**src/rtl/reaction_game_ctrl.sv**
```systemverilog
// reaction_game_ctrl: reaction-timer sequencer that arms a random delay, lights the LED,
// times the player's press in ms ticks, and tracks the best time, fouls and timeouts.
module reaction_game_ctrl #(
   parameter int DELAY_W   = 12,
   parameter int TIME_W    = 14,
   parameter int MIN_DELAY = 500,
   parameter int MAX_TIME  = 9999
) (
   input  logic               clock1,
   input  logic               resetn,
   input  logic               start_key,
   input  logic               react_key,
   input  logic [DELAY_W-1:0] rand_val,
   input  logic               tick_ms,
   input  logic               delay_done,
   output logic               delay_load,
   output logic [DELAY_W-1:0] delay_value,
   output logic               led,
   output logic [TIME_W-1:0]  react_time,
   output logic [TIME_W-1:0]  best_time,
   output logic               result_valid,
   output logic               foul,
   output logic               timeout
);
   localparam logic [2:0] IDLE = 3'd0, ARM = 3'd1, WAIT = 3'd2, LIT = 3'd3, DONE = 3'd4, FOUL = 3'd5;
   localparam logic [TIME_W-1:0] MAX_T = TIME_W'(MAX_TIME);

   logic [2:0]         start_sync_q, react_sync_q;
   logic               start_p_q, react_p_q;
   logic [2:0]         state_q, state_d;
   logic               first_q, first_d, load_q, load_d, led_q, led_d;
   logic               valid_q, valid_d, foul_q, foul_d, to_q, to_d;
   logic [DELAY_W-1:0] value_q, value_d;
   logic [TIME_W-1:0]  rt_q, rt_d, best_q, best_d, rt_inc;
   logic [DELAY_W:0]   delay_sum;

   assign delay_sum = {1'b0, rand_val} + (DELAY_W+1)'(MIN_DELAY);
   assign rt_inc    = rt_q + TIME_W'(1);

   // first_q masks delay_done for the cycle the external counter needs to reload
   always_comb begin
      state_d = state_q;
      first_d = 1'b0;
      load_d  = 1'b0;
      value_d = value_q;
      led_d   = led_q;
      rt_d    = rt_q;
      best_d  = best_q;
      valid_d = valid_q;
      foul_d  = foul_q;
      to_d    = to_q;
      case (state_q)
         ARM: begin
            state_d = WAIT;
            first_d = 1'b1;
         end
         WAIT:
            if (react_p_q) begin
               state_d = FOUL;
               foul_d  = 1'b1;
               valid_d = 1'b1;
               rt_d    = '0;
            end else if (delay_done && !first_q) begin
               state_d = LIT;
               led_d   = 1'b1;
            end
         LIT:
            if (react_p_q) begin
               state_d = DONE;
               led_d   = 1'b0;
               valid_d = 1'b1;
               best_d  = (rt_q < best_q) ? rt_q : best_q;
            end else if (tick_ms) begin
               rt_d = rt_inc;
               if (rt_inc == MAX_T) begin
                  state_d = DONE;
                  led_d   = 1'b0;
                  valid_d = 1'b1;
                  to_d    = 1'b1;
               end
            end
         default:
            if (start_p_q) begin
               state_d = ARM;
               load_d  = 1'b1;
               value_d = delay_sum[DELAY_W] ? '1 : delay_sum[DELAY_W-1:0];
               rt_d    = '0;
               valid_d = 1'b0;
               foul_d  = 1'b0;
               to_d    = 1'b0;
            end
      endcase
   end

   always_ff @(posedge clock1 or negedge resetn) begin
      if (!resetn) begin
         start_sync_q <= '0;
         react_sync_q <= '0;
         start_p_q    <= 1'b0;
         react_p_q    <= 1'b0;
         state_q      <= IDLE;
         first_q      <= 1'b0;
         load_q       <= 1'b0;
         value_q      <= '0;
         led_q        <= 1'b0;
         rt_q         <= '0;
         best_q       <= '1;
         valid_q      <= 1'b0;
         foul_q       <= 1'b0;
         to_q         <= 1'b0;
      end else begin
         start_sync_q <= {start_sync_q[1:0], start_key};
         react_sync_q <= {react_sync_q[1:0], react_key};
         start_p_q    <= start_sync_q[1] & ~start_sync_q[2];
         react_p_q    <= react_sync_q[1] & ~react_sync_q[2];
         state_q      <= state_d;
         first_q      <= first_d;
         load_q       <= load_d;
         value_q      <= value_d;
         led_q        <= led_d;
         rt_q         <= rt_d;
         best_q       <= best_d;
         valid_q      <= valid_d;
         foul_q       <= foul_d;
         to_q         <= to_d;
      end
   end

   assign delay_load   = load_q;
   assign delay_value  = value_q;
   assign led          = led_q;
   assign react_time   = rt_q;
   assign best_time    = best_q;
   assign result_valid = valid_q;
   assign foul         = foul_q;
   assign timeout      = to_q;
endmodule

```
**config.mk**
```make
export PLATFORM = asap7
export DESIGN_NAME = reaction_game_ctrl
export DESIGN_NICKNAME = d
export VERILOG_FILES = /design/src/rtl/reaction_game_ctrl.sv
export SDC_FILE = /design/constraint.sdc
export NUM_CORES = 1
export LEC_CHECK = 0
export ABC_AREA = 1
export BUFFER_PORTS_ARGS = -buffer_cell BUFx2_ASAP7_75t_R
export CAP_MARGIN = 15
export CORE_MARGIN = 1.2
export CORE_UTILIZATION = 50
export CORNER = TC
export DETAILED_ROUTE_END_ITERATION = 8
export PLACE_DENSITY = 0.76
export SLEW_MARGIN = 40
export SYNTH_ARGS = -nofsm -noshare
export SYNTH_HDL_FRONTEND = slang
export SYNTH_SLANG_ARGS = --single-unit
```
**constraint.sdc**
```tcl
# times in ps, capacitances in fF
create_clock -name clock1 -period 310 [get_ports clock1]
set_clock_uncertainty 15 [all_clocks]
set_input_delay 31 -clock clock1 [delete_from_list [all_inputs] [get_ports clock1]]
set_output_delay 31 -clock clock1 [all_outputs]
set_load 3 [all_outputs]
```
* Yosys cells after proc, flatten, opt, wreduce, memory -nomap -nowiden
Cells that the tools add are included.
** Storage, ports and cells
- Output and inout port bits :: 45
- Logic and storage cells :: 87
- Bits in registers :: 57
** Cells by class
- Bitwise operators :: 8
- $lt $le $gt $ge :: 1
- Add/subtract/negate cells :: 2
- Muxes and demuxes :: 31
- Reduce and logical (&&, ||, !) cells :: 18
- Equal/unequal tests :: 13
** Operator list (count)
- $mux 14 :: 4
- $pmux 14 s3 :: 1
- $reduce_and 5->1 :: 4
- $mux 3 :: 6
- $add 14x1->14 const B :: 1
- $eq 14x14->1 const B :: 1
- $lt 14x14->1 :: 1
- $mux 1 :: 14
- $add 12x9->13 const B :: 1
- $mux 12 :: 1
- $ne 2x2->1 const B :: 6
- $ne 3x3->1 const B :: 3
- $pmux 3 s3 :: 1
- $eq 3x2->1 const B :: 2
- $not 1->1 :: 6
- $pmux 1 s2 :: 3
- $reduce_and 3->1 :: 2
- $reduce_bool 2->1 :: 3
- $reduce_and 4->1 :: 1
- $reduce_bool 4->1 :: 1
- $reduce_or 2->1 :: 2
- $eq 3x1->1 const B :: 1
- $pmux 1 s3 :: 1
- $reduce_bool 3->1 :: 1
- 5 further kinds :: 6

* Longest topological paths before layout
Gate-level depths: netlist (run 1).
- Depth in word-level cells :: 6
- Gate-level depth with buffers :: 12

* Least setup slack after synthesis (run 1)
Ideal clock, no wire load.
- Kind :: flip-flop to flip-flop
- From :: reg rt_q[8] (netlist: react_time[8])
- To :: reg best_q[12] (netlist: best_time[12])
- Setup slack :: -33.8 ps
- Data required time :: 266.4 ps
- Arrival time :: 300.1 ps
- Stages on the path, launching flop included :: 12
- Clock period less this slack :: 343.8 ps
- Path through :: DFFASRHQNx1 INVx2 NAND2x1 AND2x2 OAI21x1 NOR3x1 AOI21x1 OAI21x1 AOI21x1 BUFx6f NAND2x1 OAI21x1
** On the way
- Word-level cells in the longest chain between the ends :: 2
** Ends and longest elaborated chain
- from (decl) :: RTL line 34 : logic [TIME_W-1:0] rt_q, rt_d, best_q, best_d, rt_inc;
- from (signal assigned) :: RTL line 121 : rt_q <= rt_d;
- $lt 14x14->1 :: RTL line 72 : best_d = (rt_q < best_q) ? rt_q : best_q;
- $reduce_and 3->1 (no source line)
- to (signal assigned) :: RTL line 122 : best_q <= best_d;
- to (decl) :: RTL line 34
No other way between the ends.
A chain may end at the register's enable or synchronous reset.

* Worst setup path in the final report (run 1)
- From :: reg rt_q[2] (netlist: react_time[2])
- To :: reg valid_q (netlist: result_valid)
** On the way
- Word-level cells in the longest chain between the ends :: 4
** Ends and longest elaborated chain
- $add 14x1->14 :: RTL line 38 : assign rt_inc = rt_q + TIME_W'(1);
- $eq 14x14->1 :: RTL line 75 : if (rt_inc == MAX_T) begin
- $ne 3x3->1 (no source line)
- $reduce_and 5->1 (no source line)
- to (signal assigned) :: RTL line 123 : valid_q <= valid_d;
- to (decl) :: RTL line 32 : logic valid_q, valid_d, foul_q, foul_d, to_q, to_d;
No other way between the ends.

==> results.yml, run 1 <==
route:
  dr.pass1.iters: 3
  ant_nets: 0
  avgViaCountPerCell: 5.91
  wl_m3_um: 520
  drt-m2-wl_um: 371
  drcViolationCount: 0
  wl_m4_um: 97
  drtIter0Drc: 44
  avgRoutedWirePerCell_um: 1.57
  vias: 3926
  routed_wl_um: 1040
  top_layer: "M5"
sta:
  finalCritPeriodShare_pct: 107
  tightestPinTransition_ps: 110
  hold_violations: 0
  rsz0062_at_grt: "yes"
  relSlewSlack_pct: 65.6
  finalCriticalPeriod_ps: 330
  maxSlewViolCount: 0
  finalSetupViolCount: 21
  fmax_mhz: 3030
  fin_ws_ps: -20.2
synth:
  synth_warnings: 1
  ys_seq_area_share_pct: 43.5
  synth.distinct_cells: 29
  synth_seq_cells: 57
  yosysTopAreaCellShare_pct: 43.5
  syn_inst: 368
  synth_area_leader_cell: "DFFASRHQNx1"
  avgSynthCellArea_um2: 0.135
  synth_area_um2: 49.7
  synth_top_cells_by_area: "DFFASRHQNx1 43%, NAND2x1 8.1%, INVx1 6.7%, NOR2x1 6.2%, OAI21x1 5.6%"
power_and_ir_drop:
  pwr-share-seq_pct: 29.4
  p_comb_share_pct: 54.1
  switching_power_uw: 401
  clkPwrFrac_pct: 16.6
  switching_share_pct: 42.1
  ir_worst_vdd_uv: 5500
  p_int_uw: 551
  p_leak_nw: 60.4
  power_density_mw_per_mm2: 13600
  p_total_uw: 952
placement:
  place_congestion: 0.558
  port_buffers: 62
  dp_hpwl_um: 740
  dpl_cell_area_um2: 62.9
floorplanning:
  rows: 36
  coreArea_um2: 96.1
  die_x_um: 12.4
  start_util_pct: 51.7
  fp.dieArea_um2: 153
  num_io_pins: 63
  die_h_um: 12.4
setup_path:
  rr_endpoint: "result_valid"
  rr_worst_depth: 11
  criticalPathCategory: "reg2reg"
  crit_arrival_ps: 361
  r2r_setup_slack_ps: -20
  critical_path_required_ps: 340
  crit_end: "result_valid"
  cp-end-kind: "register"
  critPathLaunch: "react_time[2]"
  startpoint_type: "register"
  r2r_start: "react_time[2]"
  path_max_fanout: 7
clocking:
  tritoncts: "built"
  path_clk_slew_ps: 32
  numClockSinks: 57
  clkLatencyLatePin_ps: 64
  clockRootBuffer: "BUFx2"
  clockBufferDepth: 2
  cts_buffers: 9
  htreeDepth: 3
status:
  violations: "setup timing"
  run_status: "complete, but fails checks"
cells_and_area:
  antenna_cells: 0
  nNetsFinal: 605
  drive_gt1_share_pct: 40.9
  postLayoutCellArea_um2: 70.2
  area_delta_synth_final_pct: 41.2
grt:
  first_global_vias: 3818
  grt_pass1_wl_um: 1690
  grt_max_degree: 18
  grtUsageTotal_pct: 8.53
  grt_overflow: 0
job:
  maxCapViolCount: 0
hold_path:
  hp-class: "in2reg"
==> cells in the final DEF (no fill, tap or decap), types with 2 or more instances in the layout <==
master,count
NOR2x1,32
BUFx6f,12
OAI22x1,2
DFFASRHQNx1,57
AO22x1,10
XOR2x2,9
OR3x1,9
INVx4,2
TIEHIx1,57
NOR3x1,3
OAI21x1,24
NAND3x1,3
OA21x2,6
AOI21x1,12
AND3x1,14
AO32x1,2
AO21x1,8
BUFx2,101
AOI22x1,13
XOR2x1,2
NAND2x1,29
INVx2,7
NAND2x2,20
INVx1,72
INVx3,2
BUFx8,2
BUFx3,55
AND2x2,11
NOR2x2,7
==> layer usage <==
layer	vias to the layer above	track usage [%]
M1	1534	-
M2	2136	18.5
M3	200	17.3
M4	56	2.28
M5	0	3.81
M6	0	0
M7	-	0
==> power groups by stage <==
| stage | Combinational, mW | Clock, mW | Sequential (mW) |
|---|---|---|---|
| detailed placement | 0.421 | 0 | 0.285 |
| floorplan | 0.292 | 0 | 0.284 |
| finish | 0.515 | 0.158 | 0.280 |
| global route | 0.539 | 0.164 | 0.283 |
| global placement | 0.417 | 0 | 0.284 |
| CTS | 0.467 | 0.157 | 0.280 |
==> flip-flops by register name, summed over array words and instances, names as in the netlist <==
name	cells
best_time	14
react_time	14
delay_value	12
react_sync_q	3
start_sync_q	3
state_q	3
delay_load	1
first_q	1
foul	1
led	1
react_p_q	1
result_valid	1
start_p_q	1
timeout	1
==> worst max-delay path, stage by stage, from the launching register on <==
cell and delay [ps]:
DFFASRHQNx1 73, NOR2x2 19, NAND2x2 34, BUFx6f 26, NOR3x1 11, XOR2x2 37, NAND2x1 10, NOR2x1 13
AOI21x1 18, AOI21x1 26, NOR2x1 17, NOR2x1 11
==> timing repair <==
action	in CTS	in global routing
endpoints found under the hold margin	39	1
hold buffers	28	1
setup buffers	9	8
gates resized for setup	25	11
pin swaps	23	23
cloned	2	1
endpoints found under the setup margin	29	31
==> final cells by class <==
class | instances | area [µm²]
clock buffer | 13 | 1.28
clock inverter | 3 | 0.262
fill | 502 | 25.9
inverter | 81 | 3.72
multi-input combinational | 222 | 25.3
sequential | 57 | 21.6
tap | 72 | 2.10
tie | 57 | 2.49
timing repair buffer | 159 | 13.5
==> synthesized netlist by cell type <==
cell type    number
NAND2x2           3
DFFASRHQNx1      57
NOR3x1            4
AOI211x1          1
TIEHIx1           1
NAND2x1          46
AO21x1            8
AND2x2           12
INVx2             5
BUFx6f            1
AO22x1           11
AO32x1            2
OAI22x1           2
OA21x2            6
AND3x1           14
AOI22x1          13
XOR2x1            2
OR3x1             9
NOR2x1           35
OR2x2             1
XNOR2x2           1
OAI21x1          24
INVx1            76
BUFx2             5
XOR2x2            9
BUFx3             2
AOI21x1          12
NAND3x1           3
NOR2x2            3
==> cells by family after synthesis <==
logic type | Yosys count | synth area share (%)
other cells | 1 | 0.0880
simple gates | 130 | 24.6
buf+inv | 89 | 8.66
compound gates | 79 | 19.2
xor+xnor | 12 | 3.93
flops | 57 | 43.5
==> worst min-delay path by stage <==
| stage | start | to | slack (ps) | cells past startpoint |
|---|---|---|---|---|
| floorplan | resetn | best_time[0] | -11 | 0 |
| global placement | start_key | start_sync_q[0] | 21 | 1 |
| detailed placement | start_key | start_sync_q[0] | 22 | 1 |
| CTS | rand_val[9] | delay_value[9] | 0.8 | 5 |
| global route | rand_val[9] | delay_value[9] | 0.06 | 5 |
| finish | rand_val[9] | delay_value[9] | 2 | 5 |
==> per-stage QoR <==
step                      utilization (%)  instances  hold WS, ps  setup TNS (ps)  worst slack [ps]
final                                73.1        664         1.93            -286             -20.2
after detailed placement             65.5        599         21.7            -146             -18.0
after global placement               65.5        599         21.5           -88.7             -9.68
after global routing                 73.1        664       0.0582            -511             -29.8
after CTS                            71.4        654        0.775            -239             -19.9
after floorplan                         -        424        -10.7            -432             -28.7
Note: power is estimated with default switching activity, not from simulation.
==> run 2, diff against run 1 <==
--- a/config.mk
+++ b/config.mk
@@ -12,7 +12,7 @@
 export CORE_UTILIZATION = 50
 export CORNER = TC
 export DETAILED_ROUTE_END_ITERATION = 8
-export PLACE_DENSITY = 0.76
+export PLACE_DENSITY = 0.77
 export SLEW_MARGIN = 40
 export SYNTH_ARGS = -nofsm -noshare
 export SYNTH_HDL_FRONTEND = slang
==> run 2 against run 1 <==
  * The run still ends with setup timing unresolved
  * Die area unchanged
  * Design area grew 0.46%
  * Core utilization up 0.33 points
  * Clock-buffer cell count down 2
  * Critical path type unchanged
  * Highest routed layer unchanged
==> results.yml, run 2 (synthesis results as in run 1) <==
power_and_ir_drop:
  clkPwrFrac_pct: 16.0
  pwr-share-seq_pct: 30.3
  ir_worst_vdd_uv: 5800
  p_comb_share_pct: 53.6
  p_total_uw: 913
  p_int_uw: 513
  power_density_mw_per_mm2: 12900
  switching_power_uw: 400
  switching_share_pct: 43.8
  p_leak_nw: 61.8
setup_path:
  startpoint_type: "register"
  r2r_start: "react_time[3]"
  crit_buf_inv: 1
  path_max_fanout: 7
  max_stage_delay_ps: 73
  critPathTopFamily: "simple AND/OR/NAND/NOR gates"
  rr_endpoint: "state_q[0]"
  r2r_setup_slack_ps: -23
  cpMaxStageDelayCell: "DFFASRHQNx1"
  crit_arrival_ps: 363
  critical_path_required_ps: 340
  cp-end-kind: "register"
  criticalPathCategory: "reg2reg"
  path_cells: "NOR2x2 > NAND2x2 > NOR2x2 > XOR2x2 > NAND3x1 > NOR2x1 > AOI21x1 > BUFx3 > AOI21x1 > NAND2x1 > NAND2x1"
  rr_worst_depth: 11
sta:
  rsz0062_at_grt: "yes"
  setup_tns_ps: -165
  hold_violations: 0
  finalCritPeriodShare_pct: 107
  finalCriticalPeriod_ps: 333
  tightestPinTransition_ps: 113
  finalSetupViolCount: 16
  maxSlewViolCount: 0
  fmax_mhz: 3000
  relSlewSlack_pct: 64.7
  fin_ws_ps: -22.9
placement:
  port_buffers: 62
  dpl_cell_area_um2: 63.7
  dp_hpwl_um: 796
  dp.cells: 609
  place_congestion: 0.552
grt:
  grt_overflow: 0
  first_global_vias: 3763
  grt_max_degree: 22
  grtUsageTotal_pct: 8.74
  grt_pass1_wl_um: 1740
cells_and_area:
  postLayoutCoreUtil_pct: 73.4
  stdcell_count: 677
  multi_input_area_um2: 24.8
  antenna_cells: 0
  final_common_cell: "BUFx2"
  area_delta_synth_final_pct: 41.9
  drive_gt1_share_pct: 41.2
  nFillCells: 494
  seqCellArea_um2: 21.6
  postLayoutCellArea_um2: 70.5
  final_cell_mix: "101 x BUFx2, 70 x INVx1, 70 x BUFx3"
  nNetsFinal: 618
floorplanning:
  coreArea_um2: 96.1
  fp.dieArea_um2: 153
  num_io_pins: 63
  rows: 36
  die_h_um: 12.4
  start_util_pct: 51.7
  die_x_um: 12.4
status:
  run_status: "complete, but fails checks"
  violations: "setup timing"
clocking:
  path_clk_slew_ps: 33
  cts_buffers: 9
  clkLatencyLatePin_ps: 65
  numClockSinks: 57
  tritoncts: "built"
  clockBufferDepth: 2
  htreeDepth: 3
  clockRootBuffer: "BUFx2"
route:
  ant_nets: 0
  drt-m2-wl_um: 386
  avgViaCountPerCell: 5.94
  dr.pass1.iters: 3
  vias: 4018
  top_layer: "M5"
  wl_m4_um: 101
  routed_wl_um: 1100
  wl_m3_um: 562
  drtIter0Drc: 55
  avgRoutedWirePerCell_um: 1.62
  drcViolationCount: 0
job:
  maxCapViolCount: 0
hold_path:
  hp-class: "in2async"
## run 2: area by class of cell
cell class	count	share of cell area, %
multi-input cells	222	35.2
flip-flops and latches	57	30.7
repair buffers	172	20.4
inverters	81	5.32
tie cells	57	3.54
well taps	72	2.98
clock buffers	11	1.32
clock inverters	5	0.662
## run 2: worst max path at each step
stage	startpoint	to	slack (ps)	cells after the start
floorplan	react_time[8]	best_time[12]	-29	11
global placement	react_time[2]	state_q[2]	-15	11
detailed placement	react_time[3]	result_valid	-22	10
CTS	react_time[3]	result_valid	-26	10
global route	react_time[3]	timeout	-34	11
finish	react_time[3]	state_q[0]	-23	11
## run 2: worst min-delay path, cell delays in order
cell and delay [ps]:
BUFx2 13, BUFx2 15, BUFx2 46
## run 2: through the flow
| step | hold WS, ps | setup slack [ps] |
|---|---|---|
| finish | 5.22 | -22.9 |
| global route | 0.323 | -33.9 |
| CTS | 0.754 | -26.0 |
| detailed placement | 21.5 | -22.2 |
| global placement | 21.4 | -15.5 |
| floorplan | -10.7 | -28.7 |
## run 2: repair_timing
| item | 4_1_cts | 5_1_grt |
|---|---|---|
| hold buffers | 25 | 4 |
| gates cloned | 1 | 3 |
| setup endpoints to repair | 19 | 25 |
| resized for setup | 4 | 28 |
| pin swaps | 6 | 10 |
| setup buffers | 7 | 12 |
| endpoints found under the hold margin | 39 | 4 |
## run 2: power groups by stage
stage	clock (mW)	combinational, mW	sequential (mW)
after floorplan	0	0.292	0.284
after global placement	0	0.427	0.283
after global routing	0.155	0.512	0.280
final	0.146	0.489	0.277
after CTS	0.147	0.459	0.277
after detailed placement	0	0.433	0.284
## run 2: layer usage
layer	up-vias	GRT usage (%)
M2	2169	19.7
M4	50	2.46
M6	0	0
M1	1561	-
M3	238	17.8
M7	-	0
M5	0	2.78
==> run 3, diff against run 2 <==
--- a/config.mk
+++ b/config.mk
@@ -8,11 +8,13 @@
 export ABC_AREA = 1
 export BUFFER_PORTS_ARGS = -buffer_cell BUFx2_ASAP7_75t_R
 export CAP_MARGIN = 15
+export CELL_PAD_IN_SITES_DETAIL_PLACEMENT = 1
+export CELL_PAD_IN_SITES_GLOBAL_PLACEMENT = 1
 export CORE_MARGIN = 1.2
-export CORE_UTILIZATION = 50
+export CORE_UTILIZATION = 41
 export CORNER = TC
 export DETAILED_ROUTE_END_ITERATION = 8
-export PLACE_DENSITY = 0.77
+export PLACE_DENSITY = 0.79
 export SLEW_MARGIN = 40
 export SYNTH_ARGS = -nofsm -noshare
 export SYNTH_HDL_FRONTEND = slang
==> run 3 against run 2 <==
  * The run still ends with setup timing unresolved
  * Total power increased by 3.9%
  * Clock power increased by 27%
  * Worst setup slack got worse by 2.7 ps
  * Maximum frequency decreased by 0.82%
  * Die area increased by 18%
  * First-iteration DRC count decreased by 51%
  * Global-route usage decreased by 0.57 points
  * Design area decreased by 0.41%
  * Clock-buffer cell count increased by 2
  * Core utilization decreased by 14 points
  * Largest power group unchanged
==> results.yml, run 3 (synthesis results as in run 1) <==
status:
  violations: "setup timing"
  run_status: "complete, but fails checks"
setup_path:
  path_max_fanout: 7
  criticalPathCategory: "reg2reg"
  rr_endpoint: "state_q[2]"
  r2r_start: "react_time[0]"
  startpoint_type: "register"
  cp-end-kind: "register"
  rr_worst_depth: 11
  r2r_setup_slack_ps: -26
  critical_path_required_ps: 340
  crit_arrival_ps: 365
clocking:
  tritoncts: "built"
  clockBufferDepth: 2
  cts_buffers: 9
  htreeDepth: 3
  numClockSinks: 57
  clockRootBuffer: "BUFx4"
  clkLatencyLatePin_ps: 62
  path_clk_slew_ps: 22
placement:
  place_congestion: 0.546
  port_buffers: 62
  place_ws_ps: -21.3
  dp_hpwl_um: 867
  dpl_cell_area_um2: 63.9
hold_path:
  min_path_cells: 4
  hold_start: "rand_val[8]"
  holdPathEnd: "delay_value[8]"
  hp-class: "in2reg"
job:
  maxCapViolCount: 0
grt:
  grtUsageTotal_pct: 8.17
  first_global_vias: 3981
  grt_pass1_wl_um: 1890
  grt_overflow: 0
  grt_max_degree: 23
route:
  ant_nets: 0
  drt-m2-wl_um: 451
  wl_m4_um: 78
  drtIter0Drc: 27
  routed_wl_um: 1200
  avgRoutedWirePerCell_um: 1.79
  wl_m3_um: 617
  vias: 4043
  drcViolationCount: 0
  dr.pass1.iters: 3
  avgViaCountPerCell: 6.02
cells_and_area:
  final_cell_mix: "81 x BUFx2, 73 x INVx1, 67 x BUFx3"
  final_common_cell: "BUFx2"
  antenna_cells: 0
  area_delta_synth_final_pct: 41.3
  postLayoutCellArea_um2: 70.2
  nFillCells: 921
  nNetsFinal: 605
  drive_gt1_share_pct: 39.5
sta:
  tightestPinTransition_ps: 119
  rsz0062_at_grt: "yes"
  setup_tns_ps: -155
  fmax_mhz: 2980
  finalCritPeriodShare_pct: 108
  relSlewSlack_pct: 62.7
  hold_violations: 0
  fin_ws_ps: -25.6
  maxSlewViolCount: 0
  finalCriticalPeriod_ps: 336
  finalSetupViolCount: 12
floorplanning:
  die_x_um: 13.4
  fp.dieArea_um2: 180
  num_io_pins: 63
  die_h_um: 13.4
  start_util_pct: 42.0
  coreArea_um2: 118
  rows: 40
power_and_ir_drop:
  ir_worst_vdd_uv: 7750
  power_density_mw_per_mm2: 13500
  p_leak_nw: 61.4
  p_total_uw: 949
[run 3: cell types whose count changed in the layout (fill, tap and decap cells not counted), moves of 2 or more]
cell	change
BUFx2	-20
BUFx3	-3
BUFx4	+9
BUFx8	+4
INVx1	+3
INVx2	-3
NAND2x1	+2
NAND2x2	-2
NOR2x1	-2
[run 3: routing by layer]
layer / track usage, % / vias up / share of wire (%)
M1: - / 1534 / -
M2: 17.8 / 2271 / 37
M3: 16.9 / 177 / 51
M4: 1.74 / 59 / 6.5
M5: 3.52 / 2 / 4.7
M6: 0 / 0 / 0
M7: 0 / - / 0
[run 3: where the power goes]
part           total (mW)  internal, mW  switching, mW
logic               0.485         0.215          0.270
clock network       0.185        0.0992         0.0860
registers           0.278         0.241         0.0368
[run 3: final cells by class]
type                    instances  area [µm²]  area share (%)
flip-flops and latches         57        21.6            30.8
repair buffers                160        13.5            19.2
clock buffers                  13        1.62            2.31
well taps                      80        2.33            3.32
multi-input cells             221        24.7            35.2
tie cells                      57        2.49            3.55
inverters                      81        3.70            5.28
clock inverters                 3       0.262           0.374
[run 3: worst max-delay path by stage]
stage / from / end / slack [ps] / depth (start not counted)
after CTS: react_time[3] / state_q[2] / -23 / 11
after detailed placement: react_time[3] / state_q[2] / -21 / 10
after global placement: react_time[3] / state_q[2] / -15 / 10
after floorplan: react_time[8] / best_time[12] / -29 / 11
final: react_time[0] / state_q[2] / -26 / 11
after global routing: react_time[2] / state_q[2] / -38 / 11
[run 3: timing repair]
| action | CTS | global route |
|---|---|---|
| pin swaps | 4 | 31 |
| hold endpoints to repair | 21 | 0 |
| setup buffers | 9 | 10 |
| cloned | 2 | 0 |
| hold buffers | 19 | 0 |
| setup endpoints to repair | 20 | 23 |
| gates resized for setup | 5 | 20 |
[run 3: stage by stage]
stage               utilization (%)  hold WS (ps)  cells
detailed placement             54.0          21.5    616
floorplan                         -         -10.7    424
global placement               54.0          21.4    616
global route                   59.3        0.0422    672
CTS                            57.7         0.344    662
finish                         59.3          1.24    672
[run 3: worst max-delay path: stages, from the launching register on]
cell         delay (ps)
DFFASRHQNx1          71
NOR2x2               20
NAND2x2              33
NOR2x2               26
XOR2x2               37
NAND2x1              17
NOR2x1               13
NAND2x1              14
OAI21x1              16
OAI21x1              26
NAND2x1              15
NAND2x1              12
